$ cat src/rtl/conv3x3_rgb_engine.sv
// conv3x3_rgb_engine: programmable 3x3 convolution over packed RGB windows.
// Three-stage pipeline: per-tap products, signed accumulate, round/shift/clamp.
// Coefficients and shift live in a shadow bank; commit copies them to the
// active bank that stage 1 samples, so a kernel change never splits a pixel.
// Optional feature macro: CONV_BYPASS_EN adds a per-pixel 'bypass' input that
// forwards the center pixel unfiltered with the same latency.
//
// Handshake: valid-only stream, no ready. A window is accepted on every clock
// edge where valid_in=1; the matching result appears with valid_out=1 exactly
// three edges later. pixel_out/clip_out hold their last value while
// valid_out=0.
module conv3x3_rgb_engine #(
   parameter int CH_W   = 4,
   parameter int COEF_W = 8,
   parameter int ACC_W  = CH_W + COEF_W + 4
) (
   input  logic                     clk,
   input  logic                     reset_n,
   input  logic                     valid_in,
   input  logic [27*CH_W-1:0]       window_in,
   input  logic                     last_in,
   input  logic                     coef_wr,
   input  logic [3:0]               coef_idx,
   input  logic signed [COEF_W-1:0] coef_data,
   input  logic                     shift_wr,
   input  logic [3:0]               shift_data,
   input  logic                     commit,
`ifdef CONV_BYPASS_EN
   input  logic                     bypass,
`endif
   output logic                     valid_out,
   output logic [3*CH_W-1:0]        pixel_out,
   output logic                     last_out,
   output logic                     clip_out,
   output logic                     coef_dirty
);

   localparam int PIX_W  = 3 * CH_W;
   localparam int PROD_W = CH_W + COEF_W + 1;
   localparam int RND_W  = ACC_W + 1;
   localparam logic signed [RND_W-1:0] RND_ONE = RND_W'(1);
   localparam logic signed [RND_W-1:0] CH_MAX  = RND_W'((1 << CH_W) - 1);
   localparam logic signed [COEF_W-1:0] COEF_ONE = COEF_W'(1);

   typedef logic signed [COEF_W-1:0] coef_t;

   logic byp_in;
`ifdef CONV_BYPASS_EN
   assign byp_in = bypass;
`else
   assign byp_in = 1'b0;
`endif

   // coefficient banks
   coef_t      shadow_coef_q [9];
   coef_t      shadow_coef_d [9];
   coef_t      active_coef_q [9];
   coef_t      active_coef_d [9];
   logic [3:0] shadow_shift_q, shadow_shift_d;
   logic [3:0] active_shift_q, active_shift_d;
   logic       dirty_q, dirty_d;

   // stage 1
   logic signed [PROD_W-1:0] prod_q [3][9];
   logic signed [PROD_W-1:0] prod_d [3][9];
   logic                     s1_valid_q, s1_last_q, s1_byp_q;
   logic [3:0]               s1_shift_q;
   logic [PIX_W-1:0]         s1_center_q;

   // stage 2
   logic signed [ACC_W-1:0]  acc_q [3];
   logic signed [ACC_W-1:0]  acc_d [3];
   logic                     s2_valid_q, s2_last_q, s2_byp_q;
   logic [3:0]               s2_shift_q;
   logic [PIX_W-1:0]         s2_center_q;

   // stage 3 / outputs
   logic                     valid_out_q, last_out_q;
   logic                     clip_out_q, clip_out_d;
   logic [PIX_W-1:0]         pixel_out_q, pixel_out_d;

   logic                     coef_accept;
   logic                     any_write;

   // Shadow writes, commit copy (pre-write shadow) and dirty tracking.
   always_comb begin
      coef_accept    = coef_wr && (coef_idx <= 4'd8);
      any_write      = coef_accept || shift_wr;
      shadow_coef_d  = shadow_coef_q;
      shadow_shift_d = shadow_shift_q;
      active_coef_d  = active_coef_q;
      active_shift_d = active_shift_q;
      dirty_d        = dirty_q;
      if (commit) begin
         active_coef_d  = shadow_coef_q;
         active_shift_d = shadow_shift_q;
         dirty_d        = 1'b0;
      end
      if (coef_accept) begin
         shadow_coef_d[coef_idx] = coef_data;
      end
      if (shift_wr) begin
         shadow_shift_d = shift_data;
      end
      if (any_write) begin
         dirty_d = 1'b1;
      end
   end

   // Stage 1: nine signed products per channel against the active kernel.
   always_comb begin
      logic signed [PROD_W-1:0] pix_ext;
      logic signed [PROD_W-1:0] coef_ext;
      pix_ext  = '0;
      coef_ext = '0;
      for (int c = 0; c < 3; c++) begin
         for (int k = 0; k < 9; k++) begin
            pix_ext  = {{(COEF_W+1){1'b0}}, window_in[k*PIX_W + (2-c)*CH_W +: CH_W]};
            coef_ext = {{(CH_W+1){active_coef_q[k][COEF_W-1]}}, active_coef_q[k]};
            prod_d[c][k] = pix_ext * coef_ext;
         end
      end
   end

   // Stage 2: signed sum of the nine products per channel.
   always_comb begin
      for (int c = 0; c < 3; c++) begin
         acc_d[c] = '0;
         for (int k = 0; k < 9; k++) begin
            acc_d[c] = acc_d[c] + {{(ACC_W-PROD_W){prod_q[c][k][PROD_W-1]}}, prod_q[c][k]};
         end
      end
   end

   // Stage 3: round half up, arithmetic shift, clamp to channel range.
   always_comb begin
      logic signed [RND_W-1:0] rnd_add;
      logic signed [RND_W-1:0] rounded;
      logic signed [RND_W-1:0] shifted;
      logic                    sat;
      rnd_add     = '0;
      rounded     = '0;
      shifted     = '0;
      sat         = 1'b0;
      pixel_out_d = pixel_out_q;
      clip_out_d  = clip_out_q;
      if (s2_valid_q) begin
         clip_out_d = 1'b0;
         for (int c = 0; c < 3; c++) begin
            rnd_add = (s2_shift_q != 4'd0) ? (RND_ONE << (s2_shift_q - 4'd1)) : '0;
            rounded = {acc_q[c][ACC_W-1], acc_q[c]} + rnd_add;
            shifted = rounded >>> s2_shift_q;
            sat     = 1'b1;
            if (shifted[RND_W-1]) begin
               pixel_out_d[(2-c)*CH_W +: CH_W] = '0;
            end else if (shifted > CH_MAX) begin
               pixel_out_d[(2-c)*CH_W +: CH_W] = '1;
            end else begin
               pixel_out_d[(2-c)*CH_W +: CH_W] = shifted[CH_W-1:0];
               sat = 1'b0;
            end
            clip_out_d = clip_out_d | sat;
         end
         if (s2_byp_q) begin
            pixel_out_d = s2_center_q;
            clip_out_d  = 1'b0;
         end
      end
   end

   // All state: banks reset to identity kernel, pipeline flushed on reset.
   always_ff @(posedge clk or negedge reset_n) begin
      if (!reset_n) begin
         for (int k = 0; k < 9; k++) begin
            shadow_coef_q[k] <= (k == 8) ? COEF_ONE : '0;
            active_coef_q[k] <= (k == 8) ? COEF_ONE : '0;
            for (int c = 0; c < 3; c++) begin
               prod_q[c][k] <= '0;
            end
         end
         for (int c = 0; c < 3; c++) begin
            acc_q[c] <= '0;
         end
         shadow_shift_q <= '0;
         active_shift_q <= '0;
         dirty_q        <= 1'b0;
         s1_valid_q     <= 1'b0;
         s1_last_q      <= 1'b0;
         s1_byp_q       <= 1'b0;
         s1_shift_q     <= '0;
         s1_center_q    <= '0;
         s2_valid_q     <= 1'b0;
         s2_last_q      <= 1'b0;
         s2_byp_q       <= 1'b0;
         s2_shift_q     <= '0;
         s2_center_q    <= '0;
         valid_out_q    <= 1'b0;
         last_out_q     <= 1'b0;
         clip_out_q     <= 1'b0;
         pixel_out_q    <= '0;
      end else begin
         shadow_coef_q  <= shadow_coef_d;
         active_coef_q  <= active_coef_d;
         shadow_shift_q <= shadow_shift_d;
         active_shift_q <= active_shift_d;
         dirty_q        <= dirty_d;
         prod_q         <= prod_d;
         s1_valid_q     <= valid_in;
         s1_last_q      <= last_in;
         s1_byp_q       <= byp_in;
         s1_shift_q     <= active_shift_q;
         s1_center_q    <= window_in[8*PIX_W +: PIX_W];
         acc_q          <= acc_d;
         s2_valid_q     <= s1_valid_q;
         s2_last_q      <= s1_last_q;
         s2_byp_q       <= s1_byp_q;
         s2_shift_q     <= s1_shift_q;
         s2_center_q    <= s1_center_q;
         valid_out_q    <= s2_valid_q;
         last_out_q     <= s2_last_q;
         clip_out_q     <= clip_out_d;
         pixel_out_q    <= pixel_out_d;
      end
   end

   assign valid_out  = valid_out_q;
   assign last_out   = last_out_q;
   assign clip_out   = clip_out_q;
   assign pixel_out  = pixel_out_q;
   assign coef_dirty = dirty_q;

endmodule

$ cat config.mk
export PLATFORM = ihp-sg13g2
export DESIGN_NAME = conv3x3_rgb_engine
export DESIGN_NICKNAME = d
export VERILOG_FILES = /design/src/rtl/conv3x3_rgb_engine.sv
export SDC_FILE = /design/constraint.sdc
export NUM_CORES = 2
export LEC_CHECK = 0
export BUFFER_PORTS_ARGS = -buffer_cell sg13g2_buf_4
export CAP_MARGIN = 5
export CORE_MARGIN = 18
export CORE_UTILIZATION = 30
export DETAILED_ROUTE_END_ITERATION = 10
export MAX_ROUTING_LAYER = Metal4
export PLACE_DENSITY = 0.44
export SETUP_SLACK_MARGIN = 0.15
export SYNTH_ARGS = -nofsm -noshare
export SYNTH_HDL_FRONTEND = slang
export SYNTH_SLANG_ARGS = --single-unit
$ cat constraint.sdc
create_clock -name clk -period 4.1 [get_ports clk]
set_clock_uncertainty 0.05 [all_clocks]
set_input_delay 0.205 -clock clk [delete_from_list [all_inputs] [get_ports clk]]
set_output_delay 0.205 -clock clk [all_outputs]
set_load 0.03 [all_outputs]
$ cat ihp-sg13g2_excerpts/config.mk
# From ihp-sg13g2/config.mk (excerpt)
# A value set with ?= is a default, which the design's own settings replace.
export DONT_USE_CELLS += \
sg13g2_lgcp_1 \
sg13g2_sighold \
sg13g2_slgcp_1 \
sg13g2_dfrbp_2
export CORE_MARGIN ?= 17.5
export PLACE_DENSITY ?= 0.65
export MIN_ROUTING_LAYER    ?= Metal2
export MAX_ROUTING_LAYER    ?= Metal5
$ cat ihp-sg13g2_excerpts/tech.lef
# From ihp-sg13g2/lef/sg13g2_tech.lef (excerpt)
LAYER Metal2
  TYPE ROUTING ;
  DIRECTION VERTICAL ;
  PITCH 0.48 ;
  WIDTH 0.20 ;
END Metal2
LAYER Metal3
  TYPE ROUTING ;
  DIRECTION HORIZONTAL ;
  PITCH 0.42 ;
  WIDTH 0.20 ;
END Metal3
LAYER Metal4
  TYPE ROUTING ;
  DIRECTION VERTICAL ;
  PITCH 0.48 ;
  WIDTH 0.20 ;
END Metal4
LAYER Metal5
  TYPE ROUTING ;
  DIRECTION HORIZONTAL ;
  PITCH 0.42 ;
  WIDTH 0.20 ;
END Metal5
# From ihp-sg13g2/lef/sg13g2_stdcell.lef (excerpt)
SITE CoreSite
  CLASS CORE ;
  SIZE 0.48 BY 3.78 ;
END CoreSite
$ cat ihp-sg13g2_excerpts/setRC.tcl
# From ihp-sg13g2/setRC.tcl (excerpt)
# kohm/um and pF/um, for estimates until the routed wires are extracted.
set_layer_rc -layer Metal2 -resistance 2.53519E-03 -capacitance 1.69121E-04
set_layer_rc -layer Metal3 -resistance 1.54329E-03 -capacitance 1.82832E-04
set_layer_rc -layer Metal4 -resistance 6.31424E-04 -capacitance 1.66454E-04
set_layer_rc -layer Metal5 -resistance 6.84051E-04 -capacitance 8.57431E-05
set_wire_rc -signal -resistance 2.07259E-03 -capacitance 1.73072E-04
set_wire_rc -clock -resistance 2.48603E-03 -capacitance 1.44812E-04
$ cat ihp-sg13g2_excerpts/cells.lib
/* Excerpt of the cell library that the flow read, with its values unchanged. Cells: for some kinds
   of gate, the type with the most instances after synthesis. It also covers part of the worst setup
   path after layout. Delay tables are given for some arcs of that path, cut to the rows and columns
   near its slews and loads. Where several tables fit an arc's edges, the slowest sets its delay;
   tables that set no delay on this path are left out. Everything else is left out. */
/* ihp-sg13g2/lib/sg13g2_stdcell_typ_1p20V_25C.lib */
library (sg13g2_stdcell_typ_1p20V_25C) {
  delay_model : table_lookup;
  capacitive_load_unit (1,pf);
  leakage_power_unit : "1pW";
  time_unit : "1ns";
  voltage_unit : "1V";
  nom_temperature : 25;
  nom_voltage : 1.2;
  operating_conditions (sg13g2_stdcell_typ_1p20V_25C) {
    process : 1;
    temperature : 25;
    voltage : 1.2;
  }
  lu_table_template (TIMING_DELAY_7x7ds1) {
    variable_1 : input_net_transition;
    variable_2 : total_output_net_capacitance;
  }
  cell (sg13g2_a21oi_2) {
    area : 14.5152;
    pin (Y) {
      direction : "output";
      function : "!((A1*A2)+B1)";
      timing () {
        related_pin : "A2";
        timing_sense : negative_unate;
        timing_type : combinational;
        cell_fall (TIMING_DELAY_7x7ds1) {
          index_1 ("0.0966, 0.174");
          index_2 ("0.001, 0.0468, 0.078");
          values ( \
            "0.0687005, 0.175312, 0.239961", \
            "0.0866366, 0.20758, 0.274904" \
          );
        }
      }
    }
    pin (A1) {
      direction : "input";
      capacitance : 0.00581304;
    }
    pin (A2) {
      direction : "input";
      capacitance : 0.00608028;
    }
    pin (B1) {
      direction : "input";
      capacitance : 0.00564011;
    }
  }
  cell (sg13g2_and2_2) {
    area : 10.8864;
    pin (X) {
      direction : "output";
      function : "(A*B)";
      timing () {
        related_pin : "B";
        timing_sense : positive_unate;
        timing_type : combinational;
        cell_fall (TIMING_DELAY_7x7ds1) {
          index_1 ("0.0186, 0.0966, 0.174");
          index_2 ("0.001, 0.0468");
          values ( \
            "0.074497, 0.139171", \
            "0.114146, 0.179688", \
            "0.142229, 0.209803" \
          );
        }
      }
    }
    pin (A) {
      direction : "input";
      capacitance : 0.00253864;
    }
    pin (B) {
      direction : "input";
      capacitance : 0.00255322;
    }
  }
  cell (sg13g2_buf_2) {
    area : 9.072;
    pin (X) {
      direction : "output";
      function : "A";
      timing () {
        related_pin : "A";
        timing_sense : positive_unate;
        timing_type : combinational;
        cell_fall (TIMING_DELAY_7x7ds1) {
          index_1 ("0.0186, 0.0966");
          index_2 ("0.001, 0.0468, 0.078");
          values ( \
            "0.0610477, 0.122568, 0.157706", \
            "0.0973287, 0.160149, 0.195372" \
          );
        }
      }
    }
    pin (A) {
      direction : "input";
      capacitance : 0.00261926;
    }
  }
  cell (sg13g2_nand2_1) {
    area : 7.2576;
    cell_leakage_power : 81.2456;
    pin (Y) {
      direction : "output";
      function : "!(A*B)";
    }
    pin (A) {
      direction : "input";
      capacitance : 0.00288593;
    }
    pin (B) {
      direction : "input";
      capacitance : 0.00297812;
    }
  }
  cell (sg13g2_nand4_1) {
    area : 10.8864;
    pin (Y) {
      direction : "output";
      function : "!(A*B*C*D)";
      timing () {
        related_pin : "C";
        timing_sense : negative_unate;
        timing_type : combinational;
        cell_fall (TIMING_DELAY_7x7ds1) {
          index_1 ("0.0186, 0.0966");
          index_2 ("0.001, 0.0234, 0.039");
          values ( \
            "0.0791897, 0.257114, 0.379621", \
            "0.10484, 0.287102, 0.410026" \
          );
        }
      }
    }
    pin (A) {
      direction : "input";
      capacitance : 0.00287103;
    }
    pin (B) {
      direction : "input";
      capacitance : 0.00301034;
    }
    pin (C) {
      direction : "input";
      capacitance : 0.00302907;
    }
    pin (D) {
      direction : "input";
      capacitance : 0.00299934;
    }
  }
  cell (sg13g2_o21ai_1) {
    area : 9.072;
    cell_leakage_power : 126.64;
    pin (Y) {
      direction : "output";
      function : "!((A1+A2)*B1)";
    }
    pin (A1) {
      direction : "input";
      capacitance : 0.00337155;
    }
    pin (A2) {
      direction : "input";
      capacitance : 0.0033406;
    }
    pin (B1) {
      direction : "input";
      capacitance : 0.00320963;
    }
  }
  cell (sg13g2_xnor2_1) {
    area : 14.5152;
    cell_leakage_power : 194.767;
    pin (Y) {
      direction : "output";
      function : "!(A^B)";
    }
    pin (A) {
      direction : "input";
      capacitance : 0.00562179;
    }
    pin (B) {
      direction : "input";
      capacitance : 0.00508831;
    }
  }
  cell (sg13g2_xor2_1) {
    area : 14.5152;
    pin (X) {
      direction : "output";
      function : "(A^B)";
      timing () {
        related_pin : "A";
        timing_sense : positive_unate;
        timing_type : combinational;
        when : "!B";
        cell_rise (TIMING_DELAY_7x7ds1) {
          index_1 ("0.174, 0.3294");
          index_2 ("0.001, 0.0234");
          values ( \
            "0.133612, 0.266107", \
            "0.170334, 0.302101" \
          );
        }
      }
    }
    pin (A) {
      direction : "input";
      capacitance : 0.00574527;
    }
    pin (B) {
      direction : "input";
      capacitance : 0.00513561;
    }
  }
}
### Word-level counts from Yosys, hierarchy flattened

Cells that the tools add are included.

* logic and storage cells: 155
* input bits: 131
* output and inout bits: 16
* bits in registers: 579

* reduce and logical (&&, ||, !) cells: 5
* bitwise logic cells: 3
* $lt $le $gt $ge: 6
* shift-type cells: 4
* multipliers: 27
* add/sub/neg operators: 28
* muxes and demuxes: 21

Operators by type and width (count)
* $mul 5x8->13: 27
* $add 16x16->16: 15
* $bwmux 72: 1
* $add 17x17->17: 3
* $gt 17x5->1 const B: 3
* $sshr 17x4->17: 3
* $add 15x13->16: 3
* $add 14x13->15: 3
* $add 13x13->14: 3
* $demux 8 s4: 1
* $mux 4: 6
* $mux 17: 1
* $shl 1x4->17 const A: 1
* $mux 1: 11
* $mux 8: 1
* $ge 5x5->1 const B: 1
* $lt 5x1->1 const B: 1
* $not 4->5: 1
* $le 4x4->1 const B: 1
* $reduce_bool 4->1: 1
* $sub 4x1->4 const B: 1
* $logic_and 1x1->1: 2
* $or 1x1->1: 2
* $reduce_bool 2->1: 1
* $logic_or 1x1->1: 1

### Longest topological paths before layout

* depth after elaboration: 11
* depth in mapped cells: 30
* depth with buffers taken out: 20

### Least setup slack after synthesis

No wires, ideal clock.

* path kind: reg-to-reg
* start point: reg prod_q[287] (netlist bit)
* end point: reg acc_q[47] (netlist bit)
* arrival time: 3.223 ns
* stages on the path, launching flop included: 31
* buffers on the path: 10
* path slack: 0.689 ns
* period minus slack after synthesis: 3.411 ns
* data required time: 3.912 ns
* library setup time: 0.138 ns
* cells stage by stage: dfrbpq_1 buf_16 xnor2_1 xnor2_1 buf_8 xor2_1 xnor2_1 buf_8 o21ai_1 nor4_2 a221oi_1 buf_4 o21ai_1 a21o_2 buf_8 nand4_1 nand4_1 buf_8 a22oi_1 nor4_2 a21oi_2 buf_8 o21ai_1 buf_4 nand4_1 a21o_1 buf_4 and2_2 buf_8 a21o_1 a221oi_1

RTL lines
* start, declared: line 64 `logic signed [PROD_W-1:0] prod_q [3][9];`
* start signal, assigned: line 207 `prod_q <= prod_d;`
* end signal, assigned by index: line 182 `acc_q[c] <= '0;`
* end signal, assigned: line 213 `acc_q <= acc_d;`
* end, declared: line 71 `logic signed [ACC_W-1:0] acc_q [3];`

### Cells and area after synthesis, for the excerpt's cell types

Instances and area
* nand2_1: count 1423, area of all instances 10327.6 µm²
* xnor2_1: count 1218, area of all instances 17679.5 µm²
* o21ai_1: count 1063, area of all instances 9643.5 µm²
* xor2_1: count 339, area of all instances 4920.7 µm²
* nand4_1: count 85, area of all instances 925.3 µm²
* buf_2: count 40, area of all instances 362.9 µm²
* a21oi_2: count 4, area of all instances 58.1 µm²
* and2_2: count 1, area of all instances 10.9 µm²
* types not in the excerpt (30): count 5455, area of all instances 71744.2 µm²
* total: count 9628, area of all instances 115672.6 µm²

### Cell delays on the worst setup path of the routed design

Extracted parasitics: loads include the wires, and delays are computed at the effective capacitance, not at the whole load.

* path kind: reg-to-reg
* clock arrival at the launching flip-flop: 0.3907 ns

Arc by arc
* dfrbpq_1: timing arc CLK->Q, transitions rise->rise, wire delay to the input 0.0000 ns, input slew 0.0242 ns, fanout 5, load 0.0220 pF, cell delay 0.2200 ns, arrival at the output 0.6108 ns
* xnor2_1: timing arc A->Y, transitions rise->rise, wire delay to the input 0.0003 ns, input slew 0.0964 ns, fanout 1, load 0.0067 pF, cell delay 0.1214 ns, arrival at the output 0.7324 ns
* xnor2_1: timing arc A->Y, transitions rise->rise, wire delay to the input 0.0000 ns, input slew 0.0925 ns, fanout 5, load 0.0218 pF, cell delay 0.2072 ns, arrival at the output 0.9397 ns
* xor2_1: timing arc A->X, transitions rise->rise, wire delay to the input 0.0002 ns, input slew 0.2048 ns, fanout 2, load 0.0127 pF, cell delay 0.2097 ns, arrival at the output 1.1495 ns
* buf_1: timing arc A->X, transitions rise->rise, wire delay to the input 0.0002 ns, input slew 0.1412 ns, fanout 4, load 0.0151 pF, cell delay 0.1369 ns, arrival at the output 1.2866 ns
* or2_1: timing arc B->X, transitions rise->rise, wire delay to the input 0.0001 ns, input slew 0.0715 ns, fanout 1, load 0.0036 pF, cell delay 0.0829 ns, arrival at the output 1.3696 ns
* a221oi_1: timing arc A2->Y, transitions rise->fall, wire delay to the input 0.0000 ns, input slew 0.0346 ns, fanout 2, load 0.0086 pF, cell delay 0.0964 ns, arrival at the output 1.4660 ns
* buf_1: timing arc A->X, transitions fall->fall, wire delay to the input 0.0001 ns, input slew 0.0981 ns, fanout 2, load 0.0105 pF, cell delay 0.1097 ns, arrival at the output 1.5758 ns
* nor4_2: timing arc C->Y, transitions fall->rise, wire delay to the input 0.0001 ns, input slew 0.0427 ns, fanout 1, load 0.0043 pF, cell delay 0.1185 ns, arrival at the output 1.6944 ns
* a221oi_1: timing arc C1->Y, transitions rise->fall, wire delay to the input 0.0000 ns, input slew 0.1028 ns, fanout 1, load 0.0052 pF, cell delay 0.0654 ns, arrival at the output 1.7598 ns
* buf_2: timing arc A->X, transitions fall->fall, wire delay to the input 0.0000 ns, input slew 0.0936 ns, fanout 5, load 0.0217 pF, cell delay 0.1242 ns, arrival at the output 1.8841 ns
* o21ai_1: timing arc A1->Y, transitions fall->rise, wire delay to the input 0.0001 ns, input slew 0.0465 ns, fanout 2, load 0.0080 pF, cell delay 0.1261 ns, arrival at the output 2.0104 ns
* [... 2 more ...]
* nand4_1: timing arc B->Y, transitions fall->rise, wire delay to the input 0.0000 ns, input slew 0.1138 ns, fanout 1, load 0.0077 pF, cell delay 0.0882 ns, arrival at the output 2.3679 ns
* buf_2: timing arc A->X, transitions rise->rise, wire delay to the input 0.0001 ns, input slew 0.0667 ns, fanout 7, load 0.0345 pF, cell delay 0.1304 ns, arrival at the output 2.4984 ns
* nor3_1: timing arc B->Y, transitions rise->fall, wire delay to the input 0.0010 ns, input slew 0.0800 ns, fanout 1, load 0.0070 pF, cell delay 0.0668 ns, arrival at the output 2.5662 ns
* nor4_2: timing arc A->Y, transitions fall->rise, wire delay to the input 0.0001 ns, input slew 0.0546 ns, fanout 2, load 0.0108 pF, cell delay 0.1816 ns, arrival at the output 2.7478 ns
* a21oi_2: timing arc A2->Y, transitions rise->fall, wire delay to the input 0.0001 ns, input slew 0.1503 ns, fanout 6, load 0.0285 pF, cell delay 0.1509 ns, arrival at the output 2.8988 ns
* o21ai_1: timing arc A1->Y, transitions fall->rise, wire delay to the input 0.0003 ns, input slew 0.1341 ns, fanout 1, load 0.0036 pF, cell delay 0.1234 ns, arrival at the output 3.0225 ns
* buf_2: timing arc A->X, transitions rise->rise, wire delay to the input 0.0000 ns, input slew 0.0808 ns, fanout 5, load 0.0193 pF, cell delay 0.1141 ns, arrival at the output 3.1366 ns
* nand4_1: timing arc C->Y, transitions rise->fall, wire delay to the input 0.0002 ns, input slew 0.0508 ns, fanout 1, load 0.0040 pF, cell delay 0.1136 ns, arrival at the output 3.2505 ns
* a21o_1: timing arc A1->X, transitions fall->fall, wire delay to the input 0.0000 ns, input slew 0.1089 ns, fanout 3, load 0.0126 pF, cell delay 0.1586 ns, arrival at the output 3.4091 ns
* and2_2: timing arc B->X, transitions fall->fall, wire delay to the input 0.0002 ns, input slew 0.0558 ns, fanout 5, load 0.0245 pF, cell delay 0.1266 ns, arrival at the output 3.5359 ns
* a21o_1: timing arc A1->X, transitions fall->fall, wire delay to the input 0.0004 ns, input slew 0.0522 ns, fanout 1, load 0.0044 pF, cell delay 0.1146 ns, arrival at the output 3.6508 ns
* a221oi_1: timing arc B1->Y, transitions fall->rise, wire delay to the input 0.0000 ns, input slew 0.0321 ns, fanout 1, load 0.0035 pF, cell delay 0.1223 ns, arrival at the output 3.7732 ns

* arrival time: 3.7732 ns
* data required time: 4.2611 ns
* path slack: 0.4879 ns

==> results_tabular.tex <==
\begin{tabular}{lr}
\hline
Metric & Value \\
\hline
\multicolumn{2}{l}{\textbf{Setup path}} \\
\quad CP peak stage delay & 220 ps \\
\quad Startpoint type of the worst setup path & flop \\
\quad Crit-path max FO & 7 \\
\quad Crit. End Element & flop \\
\quad Arrival @ worst endpoint & 3770 ps \\
\quad Critical path class & flop to flop \\
\quad Cell with the largest stage delay on the worst path & sg13g2\_dfrbpq\_1 \\
\quad Gate family responsible for the most delay along the worst path & compound AO/OA/AOI/OAI gates \\
\quad Number of buffers and inverters on the critical path & 5 \\
\quad Crit path required time & 4260 ps \\
\multicolumn{2}{l}{\textbf{Place}} \\
\quad Worst slack after detailed placement & 347 ps \\
\quad Final estimated routing congestion in global placement & 0.597 \\
\quad Instance area after placement & 114000 sq um \\
\quad PortBufs & 146 \\
\quad HPWL after detailed placement & 263000 um \\
\multicolumn{2}{l}{\textbf{Floorplan}} \\
\quad Overall die height & 657 um \\
\quad Cell Rows & 164 \\
\quad Die ar. & 432000 sq um \\
\quad CORE AREA & 385000 sq um \\
\quad Overall die width & 657 um \\
\quad Number of tap cells added at floorplan & 0 \\
\quad I/O pin cnt & 147 \\
\quad Starting Density & 0.301 \\
\multicolumn{2}{l}{\textbf{Yosys}} \\
\quad FF+latch count, synth & 552 \\
\quad Syn\_nets & 9759 \\
\quad Post-synthesis share of cell area spent on and, or, nand and nor gates & 0.253 \\
\quad Fraction of post-synthesis cell area in the top cell type by area & 0.234 \\
\quad Most frequently used cell type in the post-synthesis netlist & sg13g2\_nand2\_1 \\
\quad Number of instances in the synthesized netlist & 9628 \\
\quad Dominant combinational cell family by area after synthesis & simple AND/OR/NAND/NOR gates \\
\quad Number of different library cells in the post-synthesis netlist & 38 \\
\quad Ys flop type & sg13g2\_dfrbpq\_1 \\
\quad Dominant cell type by area after synthesis & sg13g2\_dfrbpq\_1 \\
\quad Largest cells by area after synthesis & sg13g2\_dfrbpq\_1 23\%, sg13g2\_xnor2\_1 15\%, sg13g2\_nand2\_1 8.9\%, sg13g2\_o21ai\_1 8.3\%, sg13g2\_buf\_1 6.6\% \\
\quad Compound-gate portion of the synthesized area & 0.201 \\
\quad Synth Warn \# & 1 \\
\quad Avg Cell Area, Syn & 12.0 sq um \\
\quad Proportion of synthesized chip area in sequential cells & 0.234 \\
\quad Proportion of synthesized area in mux cells & 0.0304 \\
\quad Parity-gate share of the synthesized area counting xor and xnor cells & 0.195 \\
\quad Most frequent cells after synthesis & 1423 x sg13g2\_nand2\_1, 1218 x sg13g2\_xnor2\_1, 1063 x sg13g2\_o21ai\_1, 1051 x sg13g2\_buf\_1, 795 x sg13g2\_nor2\_1 \\
\quad Synthesized area & 116000 sq um \\
\multicolumn{2}{l}{\textbf{Global route}} \\
\quad Maximum number of pins on one net before global-route repair & 17 \\
\quad Number of antenna violations at the first check in global routing & 39 \\
\quad Via count of the first global-routing pass & 60219 \\
\quad First-pass GRT wire length & 451000 um \\
\quad Overflow left after global routing & 0 \\
\quad Total routing usage reported by global routing & 0.124 \\
\multicolumn{2}{l}{\textbf{STA}} \\
\quad RSZ-0062 raised after global routing & true \\
\quad Pins over their fanout limit & 1 \\
\quad Least-Margin Pin Slew & 947 ps \\
\quad Period Utilization, post-route & 0.881 \\
\quad Number of failing hold endpoints at the final stage & 0 \\
\quad Fin worst setup slack & 488 ps \\
\quad Fmax & 0.277 GHz \\
\quad Final worst path period need & 3610 ps \\
\quad Fin Setup TNS & 0 ps \\
\quad Max-slew violation count & 0 \\
\quad Final setup vio count & 0 \\
\quad Slew HR & 0.622 \\
\multicolumn{2}{l}{\textbf{Job}} \\
\quad Number of max-cap violations & 0 \\
\multicolumn{2}{l}{\textbf{CTS}} \\
\quad Number of sinks handled by clock tree synthesis & 552 \\
\quad CTS tree & done \\
\quad Clock insertion delay at the later pin of the skew report & 410 ps \\
\quad Max Root-Sink Buffers & 3 \\
\quad Clock H-tree levels & 4 \\
\quad Root buffer cell & sg13g2\_buf\_16 \\
\quad Post-CTS clock slew at the launch and capture registers of the worst setup and hold paths & 30 ps \\
\quad TritonCTS buffer count & 87 \\
\multicolumn{2}{l}{\textbf{Layout}} \\
\quad Fraction of the core area covered by cells at the end of the flow & 0.311 \\
\quad Filler cell count & 26166 \\
\quad Syn-to-layout area delta & 3.49\% \\
\quad Number of nets in the layout & 9622 \\
\quad Fin area & 120000 sq um \\
\quad Share of post-route cells with drive strength above 1 & 0.0289 \\
\multicolumn{2}{l}{\textbf{Drt}} \\
\quad Detailed-routing iteration count for the pre-antenna-repair pass & 5 \\
\quad Final Routed Wirelength & 312000 um \\
\quad Remaining number of nets flagged by the antenna check after routing & 0 \\
\quad Number of design-rule violations left by the first detailed-router iteration & 3655 \\
\quad Average wire per standard cell & 32.9 um \\
\quad DRC & 0 \\
\quad Average vias per placed instance & 6.51 \\
\quad Vias after detailed routing & 61862 \\
\multicolumn{2}{l}{\textbf{Min path}} \\
\quad Worst hold-check path type & input port to flop \\
\multicolumn{2}{l}{\textbf{Outcome}} \\
\quad Result of the run & finished with violations \\
\quad Violated checks & fanout limit \\
\hline
\end{tabular}
[layout make-up]
cell class	count	area, sq um	share of cell area
clock buffer	98	4420	0.0369
clock inverter	3	20.0	0.000167
timing repair buffer	896	8120	0.0678
antenna	5	27.2	0.000227
inverter	272	1480	0.0124
sequential	552	27000	0.226
multi-input combinational	7682	78600	0.657
[sequential cells by signal, indices dropped and copies added (netlist names), 12 cells and up]
register / cells
acc_q: 48
active_coef_q: 72
shadow_coef_q: 72
prod_q: 324
pixel_out: 12
[metrics by stage]
step | hold WS [ps] | cells
3_5_place_dp | 135 | 9318
4_1_cts | 0.734 | 9450
5_1_grt | 0.618 | 9503
6_report | 122 | 9508
3_3_place_gp | 136 | 9318
2_1_floorplan | 134 | 9628
[worst min-delay path, stage by stage]
cell	delay, ps
sg13g2_buf_4	90
sg13g2_nor4_1	60
sg13g2_nor2b_1	80
[cell usage in the layout (no fill, tap or decap), types with 205 or more instances in the layout]
master              n
sg13g2_inv_1      273
sg13g2_and2_1     222
sg13g2_o21ai_1   1063
sg13g2_a21oi_1    709
sg13g2_xor2_1     339
sg13g2_buf_1      680
sg13g2_nor2b_1    205
sg13g2_nor2_1     795
sg13g2_a22oi_1    261
sg13g2_nand2b_1   264
sg13g2_a21o_1     234
sg13g2_nand2_1   1423
sg13g2_dfrbpq_1   552
sg13g2_xnor2_1   1218
[what timing repair did]
action                                  4_1_cts  5_1_grt
resized for setup                             0        1
hold buffers                                 31       28
setup buffers                                 0       25
endpoints found under the setup margin        0       12
endpoints found under the hold margin        43       52
[cells by family (layout without fill, tap and decap cells)]
kind of cell	after synthesis	count (layout)
muxes	187	187
and+or+nand+nor	3575	3575
AOI/OAI and AO/OA	2363	2363
other	0	5
DFF	552	552
xor gates and xnor gates	1557	1557
buffers and inverters	1394	1269
[worst paths after layout]
path | startpoint | to | slack, ps | depth (start not counted)
worst max register to register | prod_q[287] | acc_q[47] | 490 | 25
worst max-delay path | prod_q[287] | acc_q[47] | 490 | 25
worst min register to register | s1_valid_q | s2_valid_q | 140 | 0
min in group asynchronous | reset_n | acc_q[39] | 320 | 2
worst min-delay path | window_in[51] | prod_q[63] | 120 | 3
max in group asynchronous | reset_n | active_coef_q[38] | 2560 | 6
[metal layers]
layer,track usage,wire length (um)
Metal2,0.211,157000
Metal3,0.152,144000
Metal4,0.00249,11100
Metal5,-,0
Power is not shown: default switching activity piles up to over one toggle a cycle in this logic, so the estimate is an artifact.
